**src/rtl/led_pwm_fader.sv**
```systemverilog
// led_pwm_fader: breathing-LED PWM fader that ramps duty up, holds, ramps down, holds, and repeats.
// Ports:
//   clk          - single clock, all state on its rising edge
//   rst          - asynchronous active-high reset
//   currentCount - free-running count from the upstream counter (PWM compare + tick source)
//   ena          - run enable; low freezes the fade and silences the LED
//   pwm_out      - registered PWM drive for the LED
//   duty         - current duty register
//   phase        - fade state: 0=RISE, 1=HOLD_HI, 2=FALL, 3=HOLD_LO
//   cycle_done   - one-clock pulse when a full fade cycle completes
// Build option: define LED_FADER_GAMMA_EN to drive the PWM compare with (duty*duty)>>8.
module led_pwm_fader #(
    parameter int STEP       = 1,
    parameter int HOLD_TICKS = 16,
    parameter int TICK_BIT   = 7
) (
    input  logic        clk,
    input  logic        rst,
    input  logic [15:0] currentCount,
    input  logic        ena,
    output logic        pwm_out,
    output logic [7:0]  duty,
    output logic [1:0]  phase,
    output logic        cycle_done
);
    typedef enum logic [1:0] {RISE = 2'd0, HOLD_HI = 2'd1, FALL = 2'd2, HOLD_LO = 2'd3} phase_e;
    localparam logic [8:0] STEP9    = 9'(STEP);
    // HOLD_TICKS==0 collapses to "leave on the first tick", same as a limit of 0
    localparam logic [7:0] HOLD_MAX = 8'((HOLD_TICKS == 0) ? 0 : HOLD_TICKS - 1);
    phase_e     state_q, state_d;
    logic [7:0] duty_q, duty_d, hold_q, hold_d, eff_duty;
    logic       prev_q, pwm_q, done_q, done_d, tick, hold_end;
    logic [8:0] sum;
    // only the tick bit and the low byte matter; the rest is deliberately ignored
    logic       unused_cc;
    assign unused_cc = ^currentCount;
    assign tick      = currentCount[TICK_BIT] & ~prev_q & ena;
    assign sum       = {1'b0, duty_q} + STEP9;
    assign hold_end  = hold_q >= HOLD_MAX;
`ifdef LED_FADER_GAMMA_EN
    logic [15:0] sq;
    assign sq       = {8'd0, duty_q} * {8'd0, duty_q};
    assign eff_duty = sq[15:8];
`else
    assign eff_duty = duty_q;
`endif
    always_comb begin
        state_d = state_q;
        duty_d  = duty_q;
        hold_d  = hold_q;
        done_d  = 1'b0;
        if (tick) begin
            case (state_q)
                RISE: begin
                    duty_d = (sum >= 9'd255) ? 8'hFF : sum[7:0];
                    hold_d = (sum >= 9'd255) ? 8'd0 : hold_q;
                    state_d = (sum >= 9'd255) ? HOLD_HI : RISE;
                end
                HOLD_HI: begin
                    hold_d  = hold_end ? 8'd0 : hold_q + 8'd1;
                    state_d = hold_end ? FALL : HOLD_HI;
                end
                FALL: begin
                    duty_d  = ({1'b0, duty_q} <= STEP9) ? 8'd0 : duty_q - STEP9[7:0];
                    hold_d  = ({1'b0, duty_q} <= STEP9) ? 8'd0 : hold_q;
                    state_d = ({1'b0, duty_q} <= STEP9) ? HOLD_LO : FALL;
                end
                HOLD_LO: begin
                    hold_d  = hold_end ? 8'd0 : hold_q + 8'd1;
                    state_d = hold_end ? RISE : HOLD_LO;
                    done_d  = hold_end;
                end
                default: ;
            endcase
        end
    end
    always_ff @(posedge clk or posedge rst) begin
        if (rst) begin
            state_q <= RISE;
            duty_q  <= 8'd0;
            hold_q  <= 8'd0;
            prev_q  <= 1'b0;
            pwm_q   <= 1'b0;
            done_q  <= 1'b0;
        end else begin
            state_q <= state_d;
            duty_q  <= duty_d;
            hold_q  <= hold_d;
            prev_q  <= currentCount[TICK_BIT];
            pwm_q   <= ena & (currentCount[7:0] < eff_duty);
            done_q  <= done_d;
        end
    end
    assign pwm_out    = pwm_q;
    assign duty       = duty_q;
    assign phase      = state_q;
    assign cycle_done = done_q;
endmodule

```
**config.mk**
```make
export PLATFORM = asap7
export DESIGN_NAME = led_pwm_fader
export DESIGN_NICKNAME = d
export VERILOG_FILES = /design/src/rtl/led_pwm_fader.sv
export SDC_FILE = /design/constraint.sdc
export NUM_CORES = 1
export LEC_CHECK = 0
export ABC_AREA = 1
export BUFFER_PORTS_ARGS = -buffer_cell BUFx4_ASAP7_75t_R
export CAP_MARGIN = 5
export CORE_AREA = 1 1 7.5 7.7
export CORNER = BC
export DETAILED_ROUTE_END_ITERATION = 12
export DIE_AREA = 0 0 8.5 8.7
export PLACE_DENSITY = 0.8
export REMOVE_ABC_BUFFERS = 1
export SKIP_CTS_REPAIR_TIMING = 1
export SLEW_MARGIN = 20
export SYNTH_ARGS = -nofsm -noshare
export SYNTH_HDL_FRONTEND = slang
export SYNTH_SLANG_ARGS = --single-unit
```
**constraint.sdc**
```tcl
# times in ps, capacitances in fF
create_clock -name clk -period 210 [get_ports clk]
set_input_delay 42 -clock clk [delete_from_list [all_inputs] [get_ports clk]]
set_output_delay 42 -clock clk [all_outputs]
set_load 5 [all_outputs]
```
**asap7_excerpts/config.mk**
```make
# From asap7/config.mk (excerpt)
# A value set with ?= is a default, which the design's own settings replace.
export DONT_USE_CELLS          = *x1p*_ASAP7* *xp*_ASAP7*
export DONT_USE_CELLS          += SDF* ICG*
export IO_PLACER_H             ?= M4
export IO_PLACER_V             ?= M5
export MIN_ROUTING_LAYER       ?= M2
export MIN_CLK_ROUTING_LAYER   ?= M4
export MAX_ROUTING_LAYER       ?= M7
```
**asap7_excerpts/tech.lef**
```lef
# From asap7/lef/asap7_tech_1x_201209.lef (excerpt)
LAYER M2
  TYPE ROUTING ;
  DIRECTION HORIZONTAL ;
  WIDTH 0.018 ;
  PITCH 0.045 0.036 ;
END M2
LAYER M3
  TYPE ROUTING ;
  DIRECTION VERTICAL ;
  PITCH 0.036 ;
  WIDTH 0.018 ;
END M3
LAYER M4
  TYPE ROUTING ;
  DIRECTION HORIZONTAL ;
  PITCH 0.048 ;
  WIDTH 0.024 ;
END M4
LAYER M5
  TYPE ROUTING ;
  DIRECTION VERTICAL ;
  PITCH 0.048 ;
  WIDTH 0.024 ;
END M5
LAYER M6
  TYPE ROUTING ;
  DIRECTION HORIZONTAL ;
  PITCH 0.064 ;
  WIDTH 0.032 ;
END M6
LAYER M7
  TYPE ROUTING ;
  DIRECTION VERTICAL ;
  PITCH 0.064 ;
  WIDTH 0.032 ;
  TYPE ROUTING ;
  DIRECTION VERTICAL ;
END M7
# From asap7/lef/asap7sc7p5t_28_R_1x_220121a.lef (excerpt)
SITE asap7sc7p5t
  CLASS CORE ;
  SIZE 0.054 BY 0.270 ;
END asap7sc7p5t
```
**asap7_excerpts/setRC.tcl**
```tcl
# From asap7/setRC.tcl (excerpt)
# kohm/um and fF/um, for estimates until the routed wires are extracted.
set_layer_rc -layer M2 -resistance 4.62311E-02 -capacitance 1.84542E-01
set_layer_rc -layer M3 -resistance 3.63251E-02 -capacitance 1.53955E-01
set_layer_rc -layer M4 -resistance 2.03083E-02 -capacitance 1.89434E-01
set_layer_rc -layer M5 -resistance 1.93005E-02 -capacitance 1.71593E-01
set_layer_rc -layer M6 -resistance 1.18619E-02 -capacitance 1.76146E-01
set_layer_rc -layer M7 -resistance 1.25311E-02 -capacitance 1.47030E-01
set_wire_rc -signal -resistance 3.23151E-02 -capacitance 1.73323E-01
set_wire_rc -clock -resistance 5.13971E-02 -capacitance 1.44549E-01
```
**asap7_excerpts/cells.lib**
```liberty
/* An excerpt, not the whole library; the values are those that the flow read. It holds, for a
   selection of cell families, the type with the most instances after synthesis (run 1). Some cells
   of the worst setup path after synthesis (run 1) are included. Some of that path's arcs have their
   delay table, with only the index points near the path's slews and loads. Of an arc's conditions,
   only those that set its delay on the path are kept. Units and nominal conditions, the same in
   each file, are given once. Everything else is left out. */
/* asap7/lib/NLDM/asap7sc7p5t_AO_RVT_FF_nldm_211120.lib.gz */
library (asap7sc7p5t_AO_RVT_FF_nldm_211120) {
  delay_model : table_lookup;
  capacitive_load_unit (1,ff);
  leakage_power_unit : "1pW";
  time_unit : "1ps";
  voltage_unit : "1V";
  nom_temperature : 0;
  nom_voltage : 0.77;
  operating_conditions (PVT_0P77V_0C) {
    process : 1;
    temperature : 0;
    voltage : 0.77;
  }
  lu_table_template (delay_template_7x7_x1) {
    variable_1 : input_net_transition;
    variable_2 : total_output_net_capacitance;
  }
  cell (AO31x2_ASAP7_75t_R) {
    area : 0.23328;
    pin (Y) {
      direction : output;
      function : "(A1 * A2 * A3) + (B)";
      timing () {
        related_pin : "B";
        timing_sense : positive_unate;
        timing_type : combinational;
        when : "(A1 * A2 * !A3)";
        cell_rise (delay_template_7x7_x1) {
          index_1 ("5, 10, 20");
          index_2 ("2.88, 5.76, 11.52");
          values ( \
            "20.1681, 24.8646, 33.0848", \
            "21.4982, 26.1829, 34.3982", \
            "24.4709, 29.1588, 37.3677" \
          );
        }
      }
    }
    pin (A1) {
      direction : input;
      capacitance : 1.23661;
    }
    pin (A2) {
      direction : input;
      capacitance : 1.15767;
    }
    pin (A3) {
      direction : input;
      capacitance : 1.1476;
    }
    pin (B) {
      direction : input;
      capacitance : 0.995971;
    }
  }
  cell (AOI21x1_ASAP7_75t_R) {
    area : 0.11664;
    pin (Y) {
      direction : output;
      function : "(!A1 * !B) + (!A2 * !B)";
      timing () {
        related_pin : "B";
        timing_sense : negative_unate;
        timing_type : combinational;
        when : "(A1 * !A2)";
        cell_rise (delay_template_7x7_x1) {
          index_1 ("10, 20, 40");
          index_2 ("2.88, 5.76");
          values ( \
            "14.6989, 22.0752", \
            "17.8818, 25.2913", \
            "23.0963, 31.6689" \
          );
        }
      }
    }
    pin (A1) {
      direction : input;
      capacitance : 1.23979;
    }
    pin (A2) {
      direction : input;
      capacitance : 1.08977;
    }
    pin (B) {
      direction : input;
      capacitance : 1.24162;
    }
  }
}
/* asap7/lib/NLDM/asap7sc7p5t_INVBUF_RVT_FF_nldm_220122.lib.gz */
library (asap7sc7p5t_INVBUF_RVT_FF_nldm_211120) {
  lu_table_template (delay_template_7x7_x1) {
    variable_1 : input_net_transition;
    variable_2 : total_output_net_capacitance;
  }
  cell (INVx1_ASAP7_75t_R) {
    area : 0.04374;
    leakage_power () {
      value : 32.6162;
    }
    pin (Y) {
      direction : output;
      function : "!A";
    }
    pin (A) {
      direction : input;
      capacitance : 0.683716;
    }
  }
  cell (INVx3_ASAP7_75t_R) {
    area : 0.0729;
    pin (Y) {
      direction : output;
      function : "!A";
      timing () {
        related_pin : "A";
        timing_sense : negative_unate;
        timing_type : combinational;
        cell_rise (delay_template_7x7_x1) {
          index_1 ("10, 20, 40, 80");
          index_2 ("5.76, 11.52, 23.04");
          values ( \
            "9.95335, 15.153, 25.1597", \
            "13.0249, 18.538, 28.7518", \
            "17.4437, 24.6843, 35.7871", \
            "23.4641, 32.9358, 47.7739" \
          );
        }
      }
    }
    pin (A) {
      direction : input;
      capacitance : 1.95945;
    }
  }
}
/* asap7/lib/NLDM/asap7sc7p5t_SIMPLE_RVT_FF_nldm_211120.lib.gz */
library (asap7sc7p5t_SIMPLE_RVT_FF_nldm_250407) {
  lu_table_template (delay_template_7x7) {
    variable_1 : input_net_transition;
    variable_2 : total_output_net_capacitance;
  }
  cell (NAND2x1_ASAP7_75t_R) {
    area : 0.08748;
    cell_leakage_power : 73.0228;
    leakage_power () {
      value : 73.0228;
    }
    pin (Y) {
      direction : output;
      function : "(!A) + (!B)";
      timing () {
        related_pin : "B";
        timing_sense : negative_unate;
        timing_type : combinational;
        cell_rise (delay_template_7x7) {
          index_1 ("10, 20");
          index_2 ("0.72, 1.44");
          values ( \
            "7.80387, 9.91639", \
            "10.0462, 12.84" \
          );
        }
        cell_fall (delay_template_7x7) {
          index_1 ("10, 20, 40");
          index_2 ("0.72, 1.44, 2.88, 5.76");
          values ( \
            "6.2146, 8.04685, 11.0664, 16.9149", \
            "7.52647, 9.95867, 13.8238, 19.9753", \
            "9.01385, 12.2779, 17.3905, 25.3686" \
          );
        }
      }
    }
    pin (A) {
      direction : input;
      capacitance : 1.07898;
    }
    pin (B) {
      direction : input;
      capacitance : 1.08055;
    }
  }
  cell (NOR2x1_ASAP7_75t_R) {
    area : 0.08748;
    cell_leakage_power : 45.8729;
    leakage_power () {
      value : 45.8729;
    }
    pin (Y) {
      direction : output;
      function : "(!A * !B)";
    }
    pin (A) {
      direction : input;
      capacitance : 1.08944;
    }
    pin (B) {
      direction : input;
      capacitance : 1.10419;
    }
  }
  cell (NOR2x2_ASAP7_75t_R) {
    area : 0.1458;
    pin (Y) {
      direction : output;
      function : "(!A * !B)";
      timing () {
        related_pin : "B";
        timing_sense : negative_unate;
        timing_type : combinational;
        cell_fall (delay_template_7x7) {
          index_1 ("20, 40");
          index_2 ("2.88, 5.76");
          values ( \
            "11.553, 15.7468", \
            "14.6501, 20.1329" \
          );
        }
      }
    }
    pin (A) {
      direction : input;
      capacitance : 2.10831;
    }
    pin (B) {
      direction : input;
      capacitance : 2.22658;
    }
  }
}
/* asap7/lib/NLDM/asap7sc7p5t_SEQ_RVT_FF_nldm_220123.lib */
library (asap7sc7p5t_SEQ_RVT_FF_nldm_220123) {
  lu_table_template (delay_template_7x7) {
    variable_1 : input_net_transition;
    variable_2 : total_output_net_capacitance;
  }
  cell (DFFASRHQNx1_ASAP7_75t_R) {
    area : 0.37908;
    leakage_power () {
      value : 190.671;
    }
    pin (QN) {
      direction : output;
      function : "IQN";
      timing () {
        related_pin : "CLK";
        timing_sense : non_unate;
        timing_type : rising_edge;
        cell_fall (delay_template_7x7) {
          index_1 ("5, 10, 20");
          index_2 ("2.88, 5.76, 11.52");
          values ( \
            "46.7566, 56.3899, 71.9257", \
            "48.2945, 57.9249, 73.4601", \
            "51.0991, 60.73, 76.2625" \
          );
        }
      }
    }
    pin (CLK) {
      direction : input;
      capacitance : 0.503152;
    }
    pin (D) {
      direction : input;
      capacitance : 0.623429;
    }
    pin (RESETN) {
      direction : input;
      capacitance : 0.802909;
    }
    pin (SETN) {
      direction : input;
      capacitance : 1.16446;
    }
    ff (IQN,IQNN) {
      clear : "!SETN";
      clocked_on : "CLK";
      next_state : "!D";
      preset : "!RESETN";
    }
  }
}
```
; Use of the excerpt's cells after synthesis (run 1)
[synth_cells_by_type]
columns = lib_cell, count, area_um2
row1 = NAND2x1, 29, 2.537
row2 = INVx1, 26, 1.137
row3 = DFFASRHQNx1, 17, 6.444
row4 = NOR2x1, 17, 1.487
row5 = AOI21x1, 10, 1.166
row6 = NOR2x2, 5, 0.729
row7 = INVx3, 2, 0.146
row8 = AO31x2, 1, 0.233
row9 = types not in the excerpt (22), 82, 8.981
row10 = total, 189, 22.861

; Slew, load and delay along the worst setup path after synthesis (run 1)
; OpenSTA, ideal clock, no wires.
[synth_launch]
kind = register to register
launch_clk_at_ps = 0.0
[synth_path_arcs]
columns = lib_cell, arc, edge_in_out, input_transition_ps, output_load_fF, cell_delay_ps, out_arrival_ps
row1 = DFFASRHQNx1, CLK -> QN, rise -> fall, 0.0, 4.71, 51.3, 51.3
row2 = INVx3, A -> Y, fall -> rise, 35.5, 10.14, 21.7, 73.0
row3 = NOR2x2, B -> Y, rise -> fall, 27.9, 4.31, 15.1, 88.1
row4 = INVx3, A -> Y, fall -> rise, 22.0, 6.54, 14.2, 102.3
row5 = AO31x2, B -> Y, rise -> rise, 18.1, 4.80, 27.0, 129.3
row6 = NAND2x1, B -> Y, rise -> fall, 19.4, 1.92, 11.1, 140.5
row7 = AOI21x1, B -> Y, fall -> rise, 14.6, 4.32, 19.8, 160.3
row8 = NAND2x1, B -> Y, rise -> fall, 30.8, 1.08, 9.8, 170.1
row9 = NAND2x1, B -> Y, fall -> rise, 12.9, 0.62, 8.1, 178.2
[synth_capture]
arrival_time_ps = 178.2
required_ps = 195.0
slack_ps = 16.8

==> results.cfg, run 1 <==
[routing]
ant_nets = 0
drc = 0
drtIter0Drc = 7
viasPerCell = 5.81
via_count = 1668
drt_wl_total_um = 405
firstDrtPassIters = 2
post_drt_wl_per_cell_um = 1.41

[clock_network]
insertion_delay_ps = 32
cts_tree = done
cts_htree_levels = 1
cts-buffers-inserted = 3
cts_root_buf = BUFx2
path_clk_slew_ps = 21
clock_sink_count = 17
cts_buffer_depth = 2

[setup_path]
start_kind = flop
path_buf_inv = 1
critPathKind = reg -> reg
path_delay_family = flip-flops
slowest_delay_ps = 64
cp_slowest_cell = DFFASRHQNx1
worst_r2r_startpoint = duty[3]
critPathMaxFanout = 6
path_cells = NOR2x2 -> NAND2x2 -> NAND2x2 -> INVx2 -> NOR2x2 -> OAI21x1 -> AOI21x1 -> AOI22x1
cp-startpoint = duty[3]
worstPathArrival_ps = 224
endpoint_kind = flop
cp.required_ps = 229

[grt]
grt_use_total = 0.0734
grt_pass1_vias = 1644
overflow = 0
grt_max_degree = 18
grt_pass1_wl_um = 684

[floorplanning]
dieArea_um2 = 74.0
num_io_pins = 31
die_h_um = 8.70
rows = 24
initial_utilization = 0.549
die_w_um = 8.50
core_area_um2 = 41.6

[logic_synthesis]
syn_avg_cell_area_um2 = 0.121
ys_seq_area_frac = 0.282
synthesis.area_um2 = 22.9
ys_warn_count = 1
ys_ff_latch = 17
synth_top_area_frac = 0.282
synth_top_cell_by_area = DFFASRHQNx1
synth.distinct_cells = 30
synthCells = 189
synth_area_leaders = DFFASRHQNx1 28%, NAND2x1 11%, NOR2x1 6.5%

[sta]
finalCritPeriodShare = 0.976
fin_crit_ps = 205
rsz0062_at_grt = yes
worst_pin_slew_ps = 109
slew_viol_final = 0
fin_worst_skew_ps = 2.22
relSlewSlack = 0.658
final_hold_viol_count = 0
fmax_ghz = 4.88
setup_viol = 0

[power]
clkPwrFrac = 0.208
pwr-share-seq = 0.410
internal_power_mw = 0.191
power_density_mw_per_mm2 = 10700
p_comb_frac = 0.383
p_sw_frac = 0.369
ir_worst_vdd_mv = 2.73
p_sw_mw = 0.111
leakagePower_nw = 19.7

[layout]
multi_input_area_um2 = 13.8
final_util = 0.676
regArea_um2 = 6.44
finalInstanceArea_um2 = 28.2
finalNetCount = 259
nFillCells = 257
antenna_cells = 0
drive_gt1_frac = 0.356
final_cell_mix = 29 x NAND2x1, 26 x INVx1, 22 x BUFx4
area_growth_pct = 23.2
final_common_cell = NAND2x1

[place]
placed_area_um2 = 27.5
finalWeightedCongestion = 0.487
portBuffers = 22
dp_hpwl_um = 339

[hold_path]
worstHoldStart = currentCount[7]
hold_path.class = in -> reg

[run_status]
outcome = completed

[run]
max_cap_violations = 0
-- cell families after synthesis --
logic type               Yosys count  synth area share
AND/OR/NAND/NOR                   76             0.318
flip-flops                        17             0.282
other                              1           0.00191
adder cells (fa/ha/maj)            2            0.0115
XOR/XNOR                           7            0.0491
buffers and inverters             42             0.112
AO/OA/AOI/OAI                     44             0.226
-- cell type report --
cell class                      instances  area share
Multi-Input combinational cell        129       0.491
Tie cell                               17      0.0264
Tap cell                               48      0.0497
Timing Repair Buffer                   38       0.136
Clock buffer                            4      0.0104
Inverter                               34      0.0580
Sequential cell                        17       0.229
-- power by group through the flow --
stage	clock network, mW	logic, mW	registers [mW]
finish	0.0627	0.116	0.124
global route	0.0671	0.121	0.124
CTS	0.0640	0.113	0.125
detailed placement	0	0.113	0.128
global placement	0	0.112	0.128
floorplan	0	0.0901	0.129
-- cell usage after synthesis --
master	count
XOR2x2	5
INVx3	2
NAND3x1	2
NAND2x2	2
NOR2x2	5
DFFASRHQNx1	17
INVx1	26
AND3x1	8
INVx2	6
OA22x2	1
NOR2x1	17
OR2x2	2
TIEHIx1	1
XNOR2x2	2
OAI22x1	1
BUFx3	2
NOR3x1	1
BUFx4f	2
AO31x2	1
OAI21x1	9
MAJx2	2
AND2x2	9
AOI21x1	10
BUFx6f	3
AOI22x1	7
BUFx2	1
AO21x1	9
NAND2x1	29
OA21x2	6
OR3x1	1
-- state kept, by name, summed over array words and instances (netlist names) --
| register | cells |
|---|---|
| duty | 8 |
| hold_q | 4 |
| phase | 2 |
| cycle_done | 1 |
| prev_q | 1 |
| pwm_out | 1 |
-- final timing paths --
check	end	cells after the start	slack, ps
max	duty[5]	8	5
max reg2reg	duty[5]	8	5
min	prev_q	1	13
min in group asynchronous	prev_q	2	37
max in group asynchronous	duty[3]	2	154
min reg2reg	phase[0]	2	53
-- layer usage --
metal	vias to the layer above	track usage	routed length (µm)
M4	16	0.0268	31
M1	674	-	-
M6	0	0	0
M7	-	0	0
M2	907	0.156	147
M3	71	0.155	215
M5	0	0.0174	11
-- stage by stage --
step	setup TNS [ps]	std cells	power, mW	setup WS, ps	hold slack [ps]
floorplan	0	197	0.219	0.116	32.0
global placement	-1.65	280	0.239	-0.527	50.6
detailed placement	-0.132	280	0.241	-0.132	50.8
CTS	-12.2	284	0.302	-3.65	13.1
global route	-0.239	287	0.312	-0.239	11.6
finish	0	287	0.302	5.03	13.5
No activity file was read; power rests on OpenSTA's default activity.
==> run 2: changes to the inputs <==
--- a/config.mk
+++ b/config.mk
@@ -5,14 +5,13 @@
 export SDC_FILE = /design/constraint.sdc
 export NUM_CORES = 1
 export LEC_CHECK = 0
-export ABC_AREA = 1
 export BUFFER_PORTS_ARGS = -buffer_cell BUFx4_ASAP7_75t_R
 export CAP_MARGIN = 5
-export CORE_AREA = 1 1 7.5 7.7
+export CORE_AREA = 1 1 7 7.2
 export CORNER = BC
 export DETAILED_ROUTE_END_ITERATION = 12
-export DIE_AREA = 0 0 8.5 8.7
-export PLACE_DENSITY = 0.8
+export DIE_AREA = 0 0 8 8.2
+export PLACE_DENSITY = 0.78
 export REMOVE_ABC_BUFFERS = 1
 export SKIP_CTS_REPAIR_TIMING = 1
 export SLEW_MARGIN = 20
==> results.cfg, run 2 <==
[place]
pre_cts_slack_ps = 15.5
finalWeightedCongestion = 0.490
placed_area_um2 = 22.9
dp_hpwl_um = 303
portBuffers = 22
placed_cells = 222

[floorplanning]
initial_utilization = 0.526
core_area_um2 = 35.3
die_w_um = 8
rows = 22
num_io_pins = 31
dieArea_um2 = 65.6
die_h_um = 8.20

[routing]
drt_wl_total_um = 384
ant_nets = 0
firstDrtPassIters = 4
post_drt_wl_per_cell_um = 1.70
drc = 0
via_count = 1499
drtIter0Drc = 17
viasPerCell = 6.63

[sta]
worst_pin_slew_ps = 108
fmax_ghz = 4.98
slew_viol_final = 0
fin_crit_ps = 201
relSlewSlack = 0.664
finalCritPeriodShare = 0.957
worst_slack_ps = 9.07
setup_viol = 0
final_hold_viol_count = 0
fin_worst_skew_ps = 2.74
rsz0062_at_grt = no

[clock_network]
cts_root_buf = BUFx2
cts_buffer_depth = 2
path_clk_slew_ps = 24
clock_sink_count = 17
cts_htree_levels = 1
cts-buffers-inserted = 3
insertion_delay_ps = 34
cts_tree = done

[setup_path]
cp_slowest_cell = DFFASRHQNx1
start_kind = flop
path_buf_inv = 2
path_delay_family = buffers and inverters
worstPathArrival_ps = 159
endpoint_kind = output port
ff2ff_path_depth = 5
critPathMaxFanout = 9
critPathKind = reg -> out
path_cells = INVx1 -> BUFx4
path_depth = 2
slowest_delay_ps = 55
cp.required_ps = 168

[logic_synthesis]
async_reset_ff_frac = 1.00
synth_common_cells = 20 x INVx1, 17 x DFFASRHQNx1, 8 x OR3x1
ys_seq_area_frac = 0.347
synth_top_cell_by_area = DFFASRHQNx1
synth.distinct_cells = 34
synthCells = 138
synthesis.area_um2 = 18.5
syn_avg_cell_area_um2 = 0.134
synth_area_leaders = DFFASRHQNx1 35%, INVx1 4.7%, OR4x1 3.9%
ys_warn_count = 1
ys_ff_latch = 17
synth_top_area_frac = 0.347
yosysMostFrequentCell = INVx1
synth_ff_type = DFFASRHQNx1

[grt]
m2_usage = 0.141
grt_pass1_vias = 1481
grt_max_degree = 18
top_usage_layer = M3
overflow = 0
grt_pass1_wl_um = 648
grt_use_m3 = 0.175
grt_use_total = 0.0757
m4_usage = 0.0172

[run]
max_cap_violations = 0

[power]
p_sw_mw = 0.358
ir_worst_vdd_mv = 7.79
p_comb_frac = 0.591
leakagePower_nw = 12.9
pwr-share-seq = 0.295
internal_power_mw = 0.463
power_density_mw_per_mm2 = 35200
p_sw_frac = 0.436
clkPwrFrac = 0.114

[layout]
antenna_cells = 0
largest_reg_flops = 8
drive_gt1_frac = 0.352
final_common_cell = BUFx4
final_cell_mix = 22 x BUFx4, 20 x INVx1, 17 x DFFASRHQNx1, 17 x TIEHIx1, 11 x BUFx3
fin_cells = 226
area_growth_pct = 25.9
finalNetCount = 202
finalInstanceArea_um2 = 23.3

[hold_path]
worstHoldPathCells = 1
hold_path.class = in -> reg

[run_status]
outcome = completed
[run 2: cell types whose count changed after synthesis, moves of 6 or more]
cell,delta
INVx1,-6
NAND2x1,-22
INVx2,-6
OR4x1,+7
OR3x1,+7
NOR2x1,-14
[run 2: cell type report]
cell class / instances / area, µm²
fill: 213 / 11.9
multi-input combinational: 91 / 10.3
sequential: 17 / 6.44
timing repair buffer: 33 / 3.21
tap: 44 / 1.28
inverter: 20 / 0.875
tie: 17 / 0.744
clock buffer: 4 / 0.452
[run 2: per-stage QoR]
| step | hold WS (ps) | util | setup TNS (ps) | total power, mW |
|---|---|---|---|---|
| detailed placement | 44.2 | 0.649 | 0 | 0.729 |
| global route | 10.6 | 0.662 | 0 | 0.847 |
| finish | 12.2 | 0.662 | 0 | 0.821 |
| CTS | 11.8 | 0.662 | 0 | 0.821 |
| floorplan | 32.0 | - | -34.4 | 0.598 |
| global placement | 43.7 | 0.649 | 0 | 0.721 |
[run 2: cells by family after synthesis]
group / Yosys count / share of synthesized area
xor+xnor: 4 / 0.0346
other cells: 1 / 0.00236
flops: 17 / 0.347
simple gates: 45 / 0.241
compound gates: 41 / 0.275
buf+inv: 29 / 0.0928
fa+ha+maj: 1 / 0.00708
[run 2: power groups by stage]
stage               sequential, mW  clock (mW)  combinational [mW]
CTS                          0.242      0.0942               0.485
detailed placement           0.246           0               0.484
floorplan                    0.278           0               0.321
global route                 0.247      0.0973               0.503
global placement             0.244           0               0.477
finish                       0.242      0.0938               0.485
[run 2: metal layers]
| metal | vias up | part of all wire | wire [µm] |
|---|---|---|---|
| M1 | 569 | - | - |
| M2 | 815 | 0.31 | 120 |
| M3 | 94 | 0.55 | 211 |
| M4 | 21 | 0.083 | 32 |
| M5 | 0 | 0.049 | 19 |
| M6 | 0 | 0 | 0 |
| M7 | - | 0 | 0 |
[run 2: path summary, 6_finish.rpt]
| path | slack (ps) | end | startpoint |
|---|---|---|---|
| max | 9 | phase[1] | phase[1] |
| min | 12 | prev_q | currentCount[7] |
| max reg2reg | 10 | duty[1] | duty[5] |
| min reg2reg | 45 | hold_q[3] | hold_q[3] |
| max in group asynchronous | 156 | duty[3] | rst |
| min in group asynchronous | 35 | cycle_done | rst |
==> run 3: changes to the inputs <==
--- a/config.mk
+++ b/config.mk
@@ -13,6 +13,7 @@
 export DIE_AREA = 0 0 8 8.2
 export PLACE_DENSITY = 0.78
 export REMOVE_ABC_BUFFERS = 1
+export SETUP_SLACK_MARGIN = 40.0
 export SKIP_CTS_REPAIR_TIMING = 1
 export SLEW_MARGIN = 20
 export SYNTH_ARGS = -nofsm -noshare
==> results.cfg, run 3 (synthesis results as in run 2) <==
[run_status]
outcome = completed

[sta]
relSlewSlack = 0.663
hold_ws_ps = 11.1
worst_pin_slew_ps = 108
rsz0062_at_grt = yes
slew_viol_final = 0
finalCritPeriodShare = 0.899
fin_crit_ps = 189
setup_viol = 0
fmax_ghz = 5.30
fin_worst_skew_ps = 2.90
final_hold_viol_count = 0
setup-tns-final_ps = 0
worst_slack_ps = 21.2

[place]
dp_hpwl_um = 303
placed_area_um2 = 22.9
placed_cells = 222
portBuffers = 22
finalWeightedCongestion = 0.490
pre_cts_slack_ps = 15.5

[routing]
ant_nets = 0
drt_wl_total_um = 483
m2Wirelength_um = 154
dr_wl_m4_um = 38
drc = 0
via_count = 1733
viasPerCell = 6.35
post_drt_wl_per_cell_um = 1.77
firstDrtPassIters = 3
drtIter0Drc = 21
dr_wl_m3_um = 270

[layout]
area_growth_pct = 52.0
final_util = 0.799
antenna_cells = 0
nFillCells = 166
final_cell_mix = 54 x BUFx3, 17 x DFFASRHQNx1, 17 x TIEHIx1
finalInstanceArea_um2 = 28.2
drive_gt1_frac = 0.524
final_common_cell = BUFx3
largest_reg_flops = 8
multi_input_area_um2 = 10.3
fin_cells = 273
regArea_um2 = 6.44
finalNetCount = 249

[clock_network]
cts-buffers-inserted = 3
insertion_delay_ps = 35
cts_root_buf = BUFx2
cts_buffer_depth = 2
cts_tree = done
cts_htree_levels = 1
clock_sink_count = 17
path_clk_slew_ps = 25

[setup_path]
endpoint = duty[2]
cp.required_ps = 242
critPathMaxFanout = 7
critPathKind = reg -> reg
r2r_end = duty[2]
worst_r2r_startpoint = duty[5]
rrSetupSlack_ps = 21
start_kind = flop
cp-startpoint = duty[5]
worstPathArrival_ps = 221
ff2ff_path_depth = 7
endpoint_kind = flop

[grt]
grt_max_degree = 18
grt_use_total = 0.0757
grt_pass1_wl_um = 648
grt_pass1_vias = 1481
overflow = 0

[floorplanning]
num_io_pins = 31
rows = 22
dieArea_um2 = 65.6
initial_utilization = 0.526
core_area_um2 = 35.3
die_w_um = 8
die_h_um = 8.20

[power]
power_density_mw_per_mm2 = 37400
total_power_mw = 1.05
leakagePower_nw = 18.3
ir_worst_vdd_mv = 9.46

[hold_path]
worstHoldStart = currentCount[7]
hold_path.class = in -> reg

[run]
max_cap_violations = 0
-- run 3: cell types whose count changed in the layout (fill, tap and decap cells not counted), sizes merged --
cell / change
BUF: +47
-- run 3: area by class of cell --
class	count	area share
inverter	20	0.0362
tie	17	0.0264
tap	44	0.0455
multi-input combinational	91	0.367
sequential	17	0.229
clock buffer	4	0.0160
timing repair buffer	80	0.281
-- run 3: where the power goes --
group / total (mW) / switching (mW) / internal [mW]
combinational: 0.735 / 0.327 / 0.407
sequential: 0.225 / 0.0516 / 0.173
clock: 0.0952 / 0.0436 / 0.0515
total: 1.05 / 0.423 / 0.632
-- run 3: routing by layer --
metal,part of all wire,track usage
M2,0.32,0.141
M3,0.56,0.175
M4,0.079,0.0172
M5,0.039,0.0330
M6,0,0
M7,0,0
-- run 3: worst min path at each step --
stage | endpoint | cells past startpoint
final | prev_q | 1
after floorplan | prev_q | 0
after CTS | prev_q | 1
after global routing | prev_q | 1
after detailed placement | hold_q[3] | 1
after global placement | hold_q[3] | 1
-- run 3: worst max-delay path, cell delays in order, from the launching register on --
cell and delay (ps):
DFFASRHQNx1 51, BUFx3 17, AND5x2 33, AOI211x1 17, BUFx3 23, NAND2x1 9, AND4x1 26, AOI21x1 8
